[src/rtl/ps2_pkg.sv]
// Shared constants and types for the PS/2 keyboard receive path.
// Holds the scan-code set 2 prefix bytes, the arrow codes and the frame FSM encoding.
package ps2_pkg;

    localparam logic [7:0] PS2_PREFIX_EXT   = 8'hE0;
    localparam logic [7:0] PS2_PREFIX_BREAK = 8'hF0;
    localparam logic [7:0] PS2_PREFIX_PAUSE = 8'hE1;

    localparam logic [7:0] KEY_LEFT  = 8'h6B;
    localparam logic [7:0] KEY_RIGHT = 8'h74;
    localparam logic [7:0] KEY_UP    = 8'h75;
    localparam logic [7:0] KEY_DOWN  = 8'h72;

    typedef enum logic [1:0] {
        RX_IDLE   = 2'd0,
        RX_DATA   = 2'd1,
        RX_PARITY = 2'd2,
        RX_STOP   = 2'd3
    } rx_state_t;

    // Odd parity: data byte plus parity bit must contain an odd number of ones.
    function automatic logic odd_parity_ok(input logic [7:0] data, input logic parity);
        return ^{data, parity};
    endfunction

endpackage

[src/rtl/ps2_frame_rx.sv]
// PS/2 line receiver: synchronises the pins, detects ps2_clk falling edges and
// deframes 11-bit frames into bytes, with a watchdog for stalled frames.
module ps2_frame_rx
    import ps2_pkg::*;
#(
    parameter logic [16:0] TIMEOUT_CYCLES = 17'd100_000
) (
    input  logic       clk,
    input  logic       resetn,
    input  logic       ps2_clk,
    input  logic       ps2_dat,
    output logic [7:0] byte_data,
    output logic       byte_valid,
    output logic       frame_err,
    output rx_state_t  state
);

    logic        clk_meta, clk_sync, clk_prev;
    logic        dat_meta, dat_sync;
    logic        fall, dat_bit;
    logic [7:0]  shift;
    logic        parity_bit;
    logic [2:0]  bit_cnt;
    logic [16:0] wdog;
    logic        timeout, frame_ok;

    // Edge register: fall and dat_bit are aligned, three clk cycles behind the pins.
    always_ff @(posedge clk or negedge resetn) begin
        if (!resetn) begin
            clk_meta <= 1'b1;
            clk_sync <= 1'b1;
            clk_prev <= 1'b1;
            dat_meta <= 1'b1;
            dat_sync <= 1'b1;
            fall     <= 1'b0;
            dat_bit  <= 1'b1;
        end else begin
            clk_meta <= ps2_clk;
            clk_sync <= clk_meta;
            clk_prev <= clk_sync;
            dat_meta <= ps2_dat;
            dat_sync <= dat_meta;
            fall     <= clk_prev & ~clk_sync;
            dat_bit  <= dat_sync;
        end
    end

    assign timeout    = (state != RX_IDLE) && (wdog == TIMEOUT_CYCLES - 17'd1);
    assign frame_ok   = dat_bit && odd_parity_ok(shift, parity_bit);
    assign byte_data  = shift;
    assign byte_valid = fall && (state == RX_STOP) && frame_ok;
    // A real edge always takes priority over a timeout landing in the same cycle.
    assign frame_err  = (fall && (state == RX_STOP) && !frame_ok) || (!fall && timeout);

    always_ff @(posedge clk or negedge resetn) begin
        if (!resetn) begin
            state      <= RX_IDLE;
            shift      <= 8'h00;
            parity_bit <= 1'b0;
            bit_cnt    <= 3'd0;
            wdog       <= 17'd0;
        end else begin
            if (fall || state == RX_IDLE) wdog <= 17'd0;
            else                          wdog <= wdog + 17'd1;

            if (fall) begin
                case (state)
                    RX_IDLE: begin
                        if (!dat_bit) begin
                            bit_cnt <= 3'd0;
                            state   <= RX_DATA;
                        end
                    end
                    RX_DATA: begin
                        shift   <= {dat_bit, shift[7:1]};
                        bit_cnt <= bit_cnt + 3'd1;
                        if (bit_cnt == 3'd7) state <= RX_PARITY;
                    end
                    RX_PARITY: begin
                        parity_bit <= dat_bit;
                        state      <= RX_STOP;
                    end
                    RX_STOP: state <= RX_IDLE;
                    default: state <= RX_IDLE;
                endcase
            end else if (timeout) begin
                state <= RX_IDLE;
            end
        end
    end

endmodule

[src/rtl/ps2_key_decoder.sv]
// PS/2 keyboard decoder: folds E0/F0 prefixes from the frame receiver into one
// registered key event with a single-cycle key_valid strobe.
module ps2_key_decoder
    import ps2_pkg::*;
#(
    parameter logic [16:0] TIMEOUT_CYCLES = 17'd100_000
) (
    input  logic       clk,
    input  logic       resetn,
    input  logic       ps2_clk,
    input  logic       ps2_dat,
    output logic [7:0] keycode,
    output logic       key_make,
    output logic       key_ext,
    output logic       key_valid,
    output logic       frame_err,
    output rx_state_t  rx_state
);

    logic [7:0] rx_byte;
    logic       rx_valid, rx_err;
    logic       ext_flag, brk_flag;

    ps2_frame_rx #(
        .TIMEOUT_CYCLES(TIMEOUT_CYCLES)
    ) u_frame_rx (
        .clk       (clk),
        .resetn    (resetn),
        .ps2_clk   (ps2_clk),
        .ps2_dat   (ps2_dat),
        .byte_data (rx_byte),
        .byte_valid(rx_valid),
        .frame_err (rx_err),
        .state     (rx_state)
    );

    always_ff @(posedge clk or negedge resetn) begin
        if (!resetn) begin
            keycode   <= 8'h00;
            key_make  <= 1'b0;
            key_ext   <= 1'b0;
            key_valid <= 1'b0;
            frame_err <= 1'b0;
            ext_flag  <= 1'b0;
            brk_flag  <= 1'b0;
        end else begin
            key_valid <= 1'b0;
            frame_err <= 1'b0;
            if (rx_err) begin
                // A broken frame may have been a prefix or the key itself; drop the whole sequence.
                frame_err <= 1'b1;
                ext_flag  <= 1'b0;
                brk_flag  <= 1'b0;
            end else if (rx_valid) begin
                case (rx_byte)
                    PS2_PREFIX_EXT:   ext_flag <= 1'b1;
                    PS2_PREFIX_BREAK: brk_flag <= 1'b1;
                    PS2_PREFIX_PAUSE: begin
                        ext_flag <= 1'b0;
                        brk_flag <= 1'b0;
                    end
                    default: begin
                        keycode   <= rx_byte;
                        key_make  <= !brk_flag;
                        key_ext   <= ext_flag;
                        key_valid <= 1'b1;
                        ext_flag  <= 1'b0;
                        brk_flag  <= 1'b0;
                    end
                endcase
            end
        end
    end

endmodule

[config.mk]
export PLATFORM = asap7
export DESIGN_NAME = ps2_key_decoder
export DESIGN_NICKNAME = d
export VERILOG_FILES = /design/src/rtl/ps2_pkg.sv /design/src/rtl/ps2_frame_rx.sv /design/src/rtl/ps2_key_decoder.sv
export SDC_FILE = /design/constraint.sdc
export NUM_CORES = 1
export LEC_CHECK = 0
export BUFFER_PORTS_ARGS = -buffer_cell BUFx2_ASAP7_75t_R
export CORE_ASPECT_RATIO = 0.8
export CORE_MARGIN = 3
export CORE_UTILIZATION = 54
export CORNER = BC
export DETAILED_ROUTE_END_ITERATION = 12
export HOLD_SLACK_MARGIN = 12.0
export PLACE_DENSITY_LB_ADDON = 0.12
export SLEW_MARGIN = 5
export SYNTH_ARGS = -nofsm -noshare
export SYNTH_HDL_FRONTEND = slang
export SYNTH_SLANG_ARGS = --single-unit
[constraint.sdc]
# times in ps, capacitances in fF
create_clock -name clk -period 210 [get_ports clk]
set_clock_uncertainty 5 [all_clocks]
set_input_delay 10.5 -clock clk [delete_from_list [all_inputs] [get_ports clk]]
set_output_delay 10.5 -clock clk [all_outputs]
set_load 0.5 [all_outputs]
Word level (Yosys, flattened, before mapping) --
Index checks and enable logic that the tools add are counted.
Word-level totals: register bits after elaboration 52, bits of input ports 4, output and inout bits 14
Operators by class: $add $sub $neg 2, equal/unequal tests 13, muxes and demuxes 18, bitwise gates (word level) 4, reductions and logical operators 25
Operators with widths (number):
- 8-bit == test, second input constant | 3
- 17-bit by 1-bit adder with 17-bit output, second input constant | 1
- 17-bit == test, second input constant | 1
- 17-bit 2-to-1 mux | 1
- 3-bit AND reduction | 3
- 9-bit parity | 1
- 1-bit 2-to-1 mux | 8
- 2-bit 2-to-1 mux | 4
- 2-bit case mux with 4 select lines | 1
- 2-bit AND reduction | 4
- 2-bit nonzero test | 4
- 1-bit logical AND | 6
- 2-bit inequality test, second input constant | 3
- 3-bit inequality test, second input constant | 2
- 3-bit case mux with 2 select lines | 1
- 2-bit == test, second input constant | 2
- 1-bit case mux with 2 select lines | 2
- 3-bit by 1-bit adder with 3-bit output, second input constant | 1
- 3-bit == test, second input constant | 1
- 1-bit zero test | 3
- 3-bit 2-to-1 mux | 1
- 1-bit inverter | 3
- 3-bit OR reduction | 1
- 2-bit by 1-bit == test with 1-bit output, second input constant | 1
- 3 further kinds | 4

Logic depth before layout (Yosys ltp) --
Gate-level depths: netlist (run 1).
depth in word-level cells 7, depth in mapped cells 7

By module --
From an unflattened synthesis (run 1), not the netlist that was laid out.
Unflattened totals: cell total of the unflattened synthesis 239, area total of the unflattened synthesis 36.202 sq um
Modules (own cells, without submodules):
- ps2_frame_rx | instances 1, cells each 171, area an instance 26.448 sq um, seq. area each 14.405 sq um
- ps2_key_decoder | instances 1, cells each 68, area an instance 9.754 sq um, seq. area each 5.307 sq um

Worst setup path before layout (run 1) --
No wires, ideal clock.
path kind reg2reg, start point register u_frame_rx.wdog[0], end point register u_frame_rx.wdog[16], library setup time 14.6 ps, data arrival time 215.9 ps, required time 190.4 ps, setup slack -25.5 ps, cell stages (with the launch flop) 7, path buffers 0, cell sequence DFFASRHQNx1 -> OR5x2 -> OR4x1 -> OR3x1 -> OR3x1 -> XNOR2x1 -> AND2x4
On the way: longest elaborated chain between the ends 2
Ends and longest elaborated chain:
- start: declaration | line ps2_frame_rx.sv:24 | logic [16:0] wdog;
- start signal: assignment | line ps2_frame_rx.sv:64 | else wdog <= wdog + 17'd1;
- 17-bit by 1-bit adder with 17-bit output | line ps2_frame_rx.sv:64
- 17-bit 2-to-1 mux | line ps2_frame_rx.sv:63 | if (fall || state == RX_IDLE) wdog <= 17'd0;
Every way passes these cells. A chain may end at the register's enable or synchronous reset.

Worst setup path after layout (run 1) --
start point register u_frame_rx.wdog[1], end point register u_frame_rx.wdog[16]
Same word-level chain as after synthesis.

==> reports/qor.txt, run 1 <==
Hold violation count in the final report: 0
Mean cell area of the mapped netlist: 0.156 um2
Via count of the first global-routing pass: 2,227
Top cells by area in the synthesized netlist: DFFASRHQNx1 54%, AOI21x1 4.5%, AND3x1 4.3%, NAND2x1 4.3%, AND4x1 3.7%
Post-Syn Instances: 233
Post-Route Hold Slack: 18.4 ps
Post-synthesis sequential element count: 52
GRT Total Usage: 3.98%
Number of antenna repair diodes: 0
Fin. max-slew vios: 0
Fin crit period: 216 ps
Post-route ant nets: 0
Count of pins on the block boundary: 18
CTS sink count: 52
Most Frequent Cell on Critical Path: OR3x1
Initial detailed-routing violation count: 67
Max-Cap Viols: 0
Violated checks: setup timing
Setup slack on the worst flop-to-flop path: -6 ps
Via density per instance: 6.13
Number of nets in the layout: 353
Total via count in the routed design: 2,464
Slowest stage delay, CP: 49 ps
Biggest area consumer among synthesized cells: DFFASRHQNx1
Layout fillers: 340
Total routed wirelength: 644 um
Pin count of the biggest net entering global routing: 31
Maximum frequency from static timing analysis: 4630 MHz
Core outline area: 64.1 um2
Required time reported for the critical path endpoint: 234 ps
Number of buffer and inverter instances along the worst setup path: 0
Clock root buffer: BUFx2
Worst hold path type: input port to async pin
Ratio of cells with drive above 1 in the final layout: 32.6%
Run status: finished with violations
Min setup slack post-route: -5.83 ps
Initial Utilization: 56.6%
Setup violations, final: 14
Tightest Pin Transition: 99.6 ps
Global-route congestion overflow total: 0
Maximum vdd ir drop: 12.6 mV
Global placement routability congestion: 0.548
CP Cell Sequence: OR5x2, OR4x1, OR3x1, OR3x1, XNOR2x1, AND2x4
Worst-case setup slack after placement: -3.14 ps
Die width: 15.2 um
DPL Wire Length: 489 um
Ratio of total power to cell area: 25,200 nW/um2
Wire length of the first global-routing pass: 1060 um
TritonRoute pass-1 iters: 4
Worst EP arrival: 240 ps
Cell at the slowest stage of the critical path: DFFASRHQNx1
Clock tree from TritonCTS: done
Top cell family by delay on the critical path: simple AND/OR/NAND/NOR gates
DRC errors left: 0
CP startpoint kind: flip-flop
Worst setup path class: flip-flop to flip-flop
Height of the die: 13.3 um
Category of the worst setup path capture point: flip-flop
Yosys warning total: 1
Total Power: 1.15 mW
Sequential element share of the synthesized area: 54.4%
Maximum fanout along the worst path: 4
Synth Cell Area: 36.2 um2
Maximum number of buffers from clock root to sink: 2
Worst skew pair latency: 42 ps
Drt wl/cell: 1.60 um
Post-synth cell types: 27
Die footprint: 202 um2
Cts bufs inserted: 5
Top cell type's share of synthesized area: 54.4%
Clock edge transition at the registers on the reported setup and hold paths: 31 ps
Final period utilization: 103%
Quantity of I/O buffers inserted on ports: 17
# rows: 26
Syn-to-layout area delta: 25.7%
Clock H-tree levels: 2
Unrepaired setup endpoints after global routing: true
Worst relative slew slack: 68.9%
Reported leakage power: 22.7 nW
==> state kept, by name, indices dropped and copies added (netlist names), 2 cells and up <==
| register | count |
|---|---|
| keycode | 8 |
| u_frame_rx.bit_cnt | 3 |
| u_frame_rx.wdog | 17 |
| u_frame_rx.state | 2 |
| u_frame_rx.byte_data | 8 |
==> power breakdown <==
part	switching [mW]	internal, mW
Clock	0.109	0.0660
Combinational	0.282	0.349
Sequential	0.0407	0.303
==> tightest hold or removal path, cell delays in order <==
cell   delay, ps
BUFx2         10
BUFx2         11
BUFx2         11
BUFx2         12
BUFx2         14
BUFx3         23
==> path summary, 6_finish.rpt <==
path | depth (start not counted) | from | end
max in group asynchronous | 6 | resetn | u_frame_rx.state[0]
max reg2reg | 6 | u_frame_rx.wdog[1] | u_frame_rx.wdog[16]
min reg2reg | 1 | u_frame_rx.dat_sync | u_frame_rx.dat_bit
min in group clk | 6 | ps2_clk | u_frame_rx.clk_meta
min | 6 | resetn | keycode[3]
max | 6 | u_frame_rx.wdog[1] | u_frame_rx.wdog[16]
==> what timing repair did <==
action	4_1_cts	5_1_grt
setup buffers	2	0
hold buffers	16	0
gates resized for setup	0	3
endpoints found under the hold margin	38	0
setup endpoints to repair	12	17
pin swaps	3	4
==> synth_stat cells <==
cell type and number:
DFFASRHQNx1 52, INVx1 30, AND3x1 18, NAND2x1 18
AOI21x1 14, AND4x1 13, OR3x1 11, AND2x2 10
NOR2x1 10, BUFx2 8, OA21x2 8, XNOR2x2 8
AO21x1 7, OAI21x1 6, OR2x2 6, AND5x1 2
XOR2x2 2, AND2x4 1, AO22x1 1, AO31x2 1
BUFx3 1, NAND3x1 1, OR4x1 1, OR5x1 1
OR5x2 1, TIEHIx1 1, XNOR2x1 1
==> cell usage in the layout, fill, tap and decap left out, drive strengths merged, types with 7 or more instances in the layout <==
cell       netlist  final
AO21             7      7
NAND2           18     18
DFFASRHQN       52     52
OA21             8      8
NOR2            10     10
AND3            18     18
AND4            13     13
OR3             11     11
XNOR2            9      9
AOI21           14     14
TIEHI            1     52
INV             30     30
BUF              9     75
AND2            11     11
==> final cells by class <==
| type | instances | area [um2] | area share (%) |
|---|---|---|---|
| tie cells | 52 | 2.27 | 4.99 |
| clock buffers | 8 | 0.685 | 1.50 |
| well taps | 52 | 1.52 | 3.33 |
| flip-flops and latches | 52 | 19.7 | 43.3 |
| repair buffers | 67 | 5.50 | 12.1 |
| multi-input cells | 141 | 14.6 | 32.0 |
| inverters | 30 | 1.31 | 2.88 |
==> per-layer routing <==
layer  share of wire (%)  global-route usage [%]  routed length (um)  vias to the layer above
M1                     -                       -                   -                      947
M7                     0                       0                   0                        -
M6                     0                       0                   0                        0
M4                    10                    1.48                  65                       12
M3                    46                    7.21                 299                      132
M2                    42                    9.93                 270                     1373
M5                   1.2                   0.748                   8                        0
==> cell families (layout without fill, tap and decap cells) <==
| kind of cell | count (synthesis) | in the layout | share of synthesized area [%] |
|---|---|---|---|
| DFF | 52 | 52 | 54.4 |
| xor gates and xnor gates | 11 | 11 | 4.91 |
| and+or+nand+nor | 93 | 93 | 23.7 |
| other | 1 | 52 | 0.121 |
| AOI/OAI and AO/OA | 37 | 37 | 11.4 |
| buffers and inverters | 39 | 105 | 5.47 |
==> per-stage QoR <==
step | util (%) | area [um2] | instances | TNS, ps
after floorplan | - | 38.6 | 284 | -89.2
after global placement | 67.7 | 43.4 | 376 | -2.21
after detailed placement | 67.7 | 43.4 | 376 | -5.67
after CTS | 70.9 | 45.4 | 402 | -43.1
after global routing | 71.1 | 45.6 | 402 | -124
final | 71.1 | 45.6 | 402 | -36.4
Note: power is estimated with default switching activity, not from simulation.
==> run 2, diff against run 1 <==
--- a/config.mk
+++ b/config.mk
@@ -5,12 +5,12 @@
 export SDC_FILE = /design/constraint.sdc
 export NUM_CORES = 1
 export LEC_CHECK = 0
-export BUFFER_PORTS_ARGS = -buffer_cell BUFx2_ASAP7_75t_R
 export CORE_ASPECT_RATIO = 0.8
-export CORE_MARGIN = 3
-export CORE_UTILIZATION = 54
+export CORE_MARGIN = 1.2
+export CORE_UTILIZATION = 56
 export CORNER = BC
 export DETAILED_ROUTE_END_ITERATION = 12
+export DONT_BUFFER_PORTS = 1
 export HOLD_SLACK_MARGIN = 12.0
 export PLACE_DENSITY_LB_ADDON = 0.12
 export SLEW_MARGIN = 5
==> reports/qor.txt, run 2 (synthesis results as in run 1) <==
Worst skew pair latency: 43 ps (about the same)
Tightest Pin Transition: 143 ps (+43.1 ps)
Crit path launch: u_frame_rx.wdog[4]
Core outline area: 62.5 um2 (-2.4%)
Initial detailed-routing violation count: 41 (-39%)
Total routed wirelength: 589 um (-8.5%)
Max reg flops: 17 (unchanged)
Die width: 11.4 um (-25%)
Worst relative slew slack: 55.4% (-13 points)
Cell total after placement: 357 (-5.1%)
Maximum number of buffers from clock root to sink: 2 (unchanged)
Final instance area: 44.7 um2 (-1.8%)
Sequential share of power: 30.4% (+0.5 points)
Min setup slack post-route: -7.04 ps (-1.21 ps)
Setup violations, final: 13 (-1)
TritonRoute pass-1 iters: 3 (-1)
Switching power as a share of total power: 38.3% (+0.76 points)
CP Cell Sequence: OR5x2, OR4x1, OR3x1, OR3x1, XNOR2x1, AND2x4
Pin count of the biggest net entering global routing: 47 (+52%)
Wire length of the first global-routing pass: 1010 um (-4.7%)
Drt wl/cell: 1.52 um (-5.2%)
Total via count in the routed design: 2,361 (-4.2%)
GRT Total Usage: 7.28% (+3.3 points)
Initial Utilization: 57.9% (+1.4 points)
Maximum frequency from static timing analysis: 4610 MHz (-0.56%)
Hold violation count in the final report: 0 (unchanged)
Fin. max-slew vios: 0 (unchanged)
Run status: finished with violations
Ratio of total power to cell area: 24,800 nW/um2 (-1.5%)
Worst r2r src: u_frame_rx.wdog[4]
Top library cells by usage in the layout, fill and taps aside: 52 x DFFASRHQNx1, 52 x TIEHIx1, 32 x BUFx3
Cell-internal power: 0.686 mW (-4.5%)
M3 Use GR: 13.6% (+6.4 points)
Global placement routability congestion: 0.565 (+3.0%)
Clock tree from TritonCTS: done
Fin crit period: 217 ps (+1.21 ps)
Cell at the slowest stage of the critical path: DFFASRHQNx1
Clk network pwr share: 20.1% (+4.9 points)
Worst setup path endpoint: u_frame_rx.wdog[16]
Worst path depth: 6 (unchanged)
Number of buffer and inverter instances along the worst setup path: 0 (unchanged)
Clock H-tree levels: 2 (unchanged)
Maximum fanout along the worst path: 4 (unchanged)
Global-route congestion overflow total: 0 (unchanged)
Required time reported for the critical path endpoint: 236 ps (about the same)
DPL Wire Length: 419 um (-14%)
Setup slack on the worst flop-to-flop path: -7 ps (about the same)
Violated checks: setup timing
Unrepaired setup endpoints after global routing: true
Height of the die: 9.60 um (-28%)
Clock root buffer: BUFx2
Area after detailed placement: 42.1 um2 (-3.0%)
Cts bufs inserted: 5 (unchanged)
Maximum vdd ir drop: 9.07 mV (-28%)
Sw power: 0.426 mW (-1.4%)
Count of pins on the block boundary: 18 (unchanged)
CTS sink count: 52 (unchanged)
Worst setup path class: flip-flop to flip-flop
# rows: 26 (unchanged)
DRC errors left: 0 (unchanged)
Global routing usage on M4: 2.53% (+1.0 points)
Most Frequent Cell on Critical Path: OR3x1
Worst EP arrival: 243 ps (+2 ps)
Via density per instance: 6.09 (-0.72%)
Number of cells traversed by the worst register-to-register path: 6 (unchanged)
GR peak layer: M2
Syn-to-layout area delta: 23.5%
Worst hold path type: input port to flip-flop
GR M2 Demand/Resource: 17.9% (+8.0 points)
Ratio of cells with drive above 1 in the final layout: 29.5% (-3.1 points)
Quantity of I/O buffers inserted on ports: 0 (-17)
Clock edge transition at the registers on the reported setup and hold paths: 35 ps (+4 ps)
Die footprint: 109 um2 (-46%)
Number of antenna repair diodes: 0 (unchanged)
Share of total power in combinational logic: 49.6% (-5.3 points)
Slowest stage delay, CP: 47 ps (-2 ps)
Final std cells w/o fill: 388 (-3.5%)
Max-Cap Viols: 0 (unchanged)
Worst reg2reg path endpoint: u_frame_rx.wdog[16]
Final period utilization: 103% (+0.58 points)
Post-route ant nets: 0 (unchanged)
Category of the worst setup path capture point: flip-flop
Reported leakage power: 22.4 nW (-1.4%)
CP startpoint kind: flip-flop
Most flops, register: u_frame_rx.wdog
Top cell family by delay on the critical path: simple AND/OR/NAND/NOR gates
Number of nets in the layout: 339 (-4.0%)
Via count of the first global-routing pass: 2,217 (-0.45%)
run 2: changes by cell type in the layout (fill, tap and decap cells not counted), sizes merged:
cell and delta:
BUF -15, INV +1
run 2: layout make-up:
class,count,area [um2]
tie cells,52,2.27
flip-flops and latches,52,19.7
inverters,30,1.31
clock buffers,7,0.831
multi-input cells,141,14.5
well taps,52,1.52
repair buffers,53,4.48
clock inverters,1,0.102
fillers,334,17.8
run 2: how the worst min path moves through the flow:
stage             from                  end  slack (ps)  depth (start not counted)
2_1_floorplan   resetn  u_frame_rx.clk_meta         -20                          0
3_3_place_gp    resetn           keycode[3]         -10                          0
3_5_place_dp    resetn           keycode[5]         -11                          0
4_1_cts        ps2_clk  u_frame_rx.clk_meta          16                          6
5_1_grt        ps2_clk  u_frame_rx.clk_meta          16                          6
6_report       ps2_clk  u_frame_rx.clk_meta          18                          6
run 2: repair_timing:
item                       in CTS  in global routing
setup endpoints to repair      14                 15
hold endpoints to repair       54                  0
resized for setup               0                  1
hold buffers                   19                  0
pin swaps                       8                  6
setup buffers                   1                  3
run 2: per-layer routing:
layer / vias up / wire length [um]
M1: 917 / -
M2: 1325 / 242
M3: 107 / 279
M4: 12 / 58
M5: 0 / 9
M6: 0 / 0
M7: - / 0
run 2: worst register-to-register path, delay by kind of cell (launching register included):
kind / cells / stage delay, ps
and+or+nand+nor: 5 / 141
xor gates and xnor gates: 1 / 12
DFF: 1 / 47
run 2: power by group through the flow:
stage               sequential, mW  combinational [mW]  clock (mW)
floorplan                    0.366               0.438           0
global placement             0.345               0.527           0
detailed placement           0.346               0.531           0
CTS                          0.338               0.551       0.224
global route                 0.342               0.572       0.234
finish                       0.338               0.551       0.223
run 2: metrics by stage:
step / setup TNS (ps) / util, % / hold WS (ps) / total power [mW] / worst slack [ps]
after floorplan: -89.2 / - / -20.3 / 0.804 / -23.3
after global placement: 0 / 67.2 / -10.5 / 0.872 / 1.09
after detailed placement: -0.974 / 67.2 / -10.5 / 0.877 / -0.974
after CTS: -58.1 / 71.1 / 16.1 / 1.11 / -5.58
after global routing: -139 / 71.5 / 15.8 / 1.15 / -12.7
final: -62.4 / 71.5 / 18.3 / 1.11 / -7.04
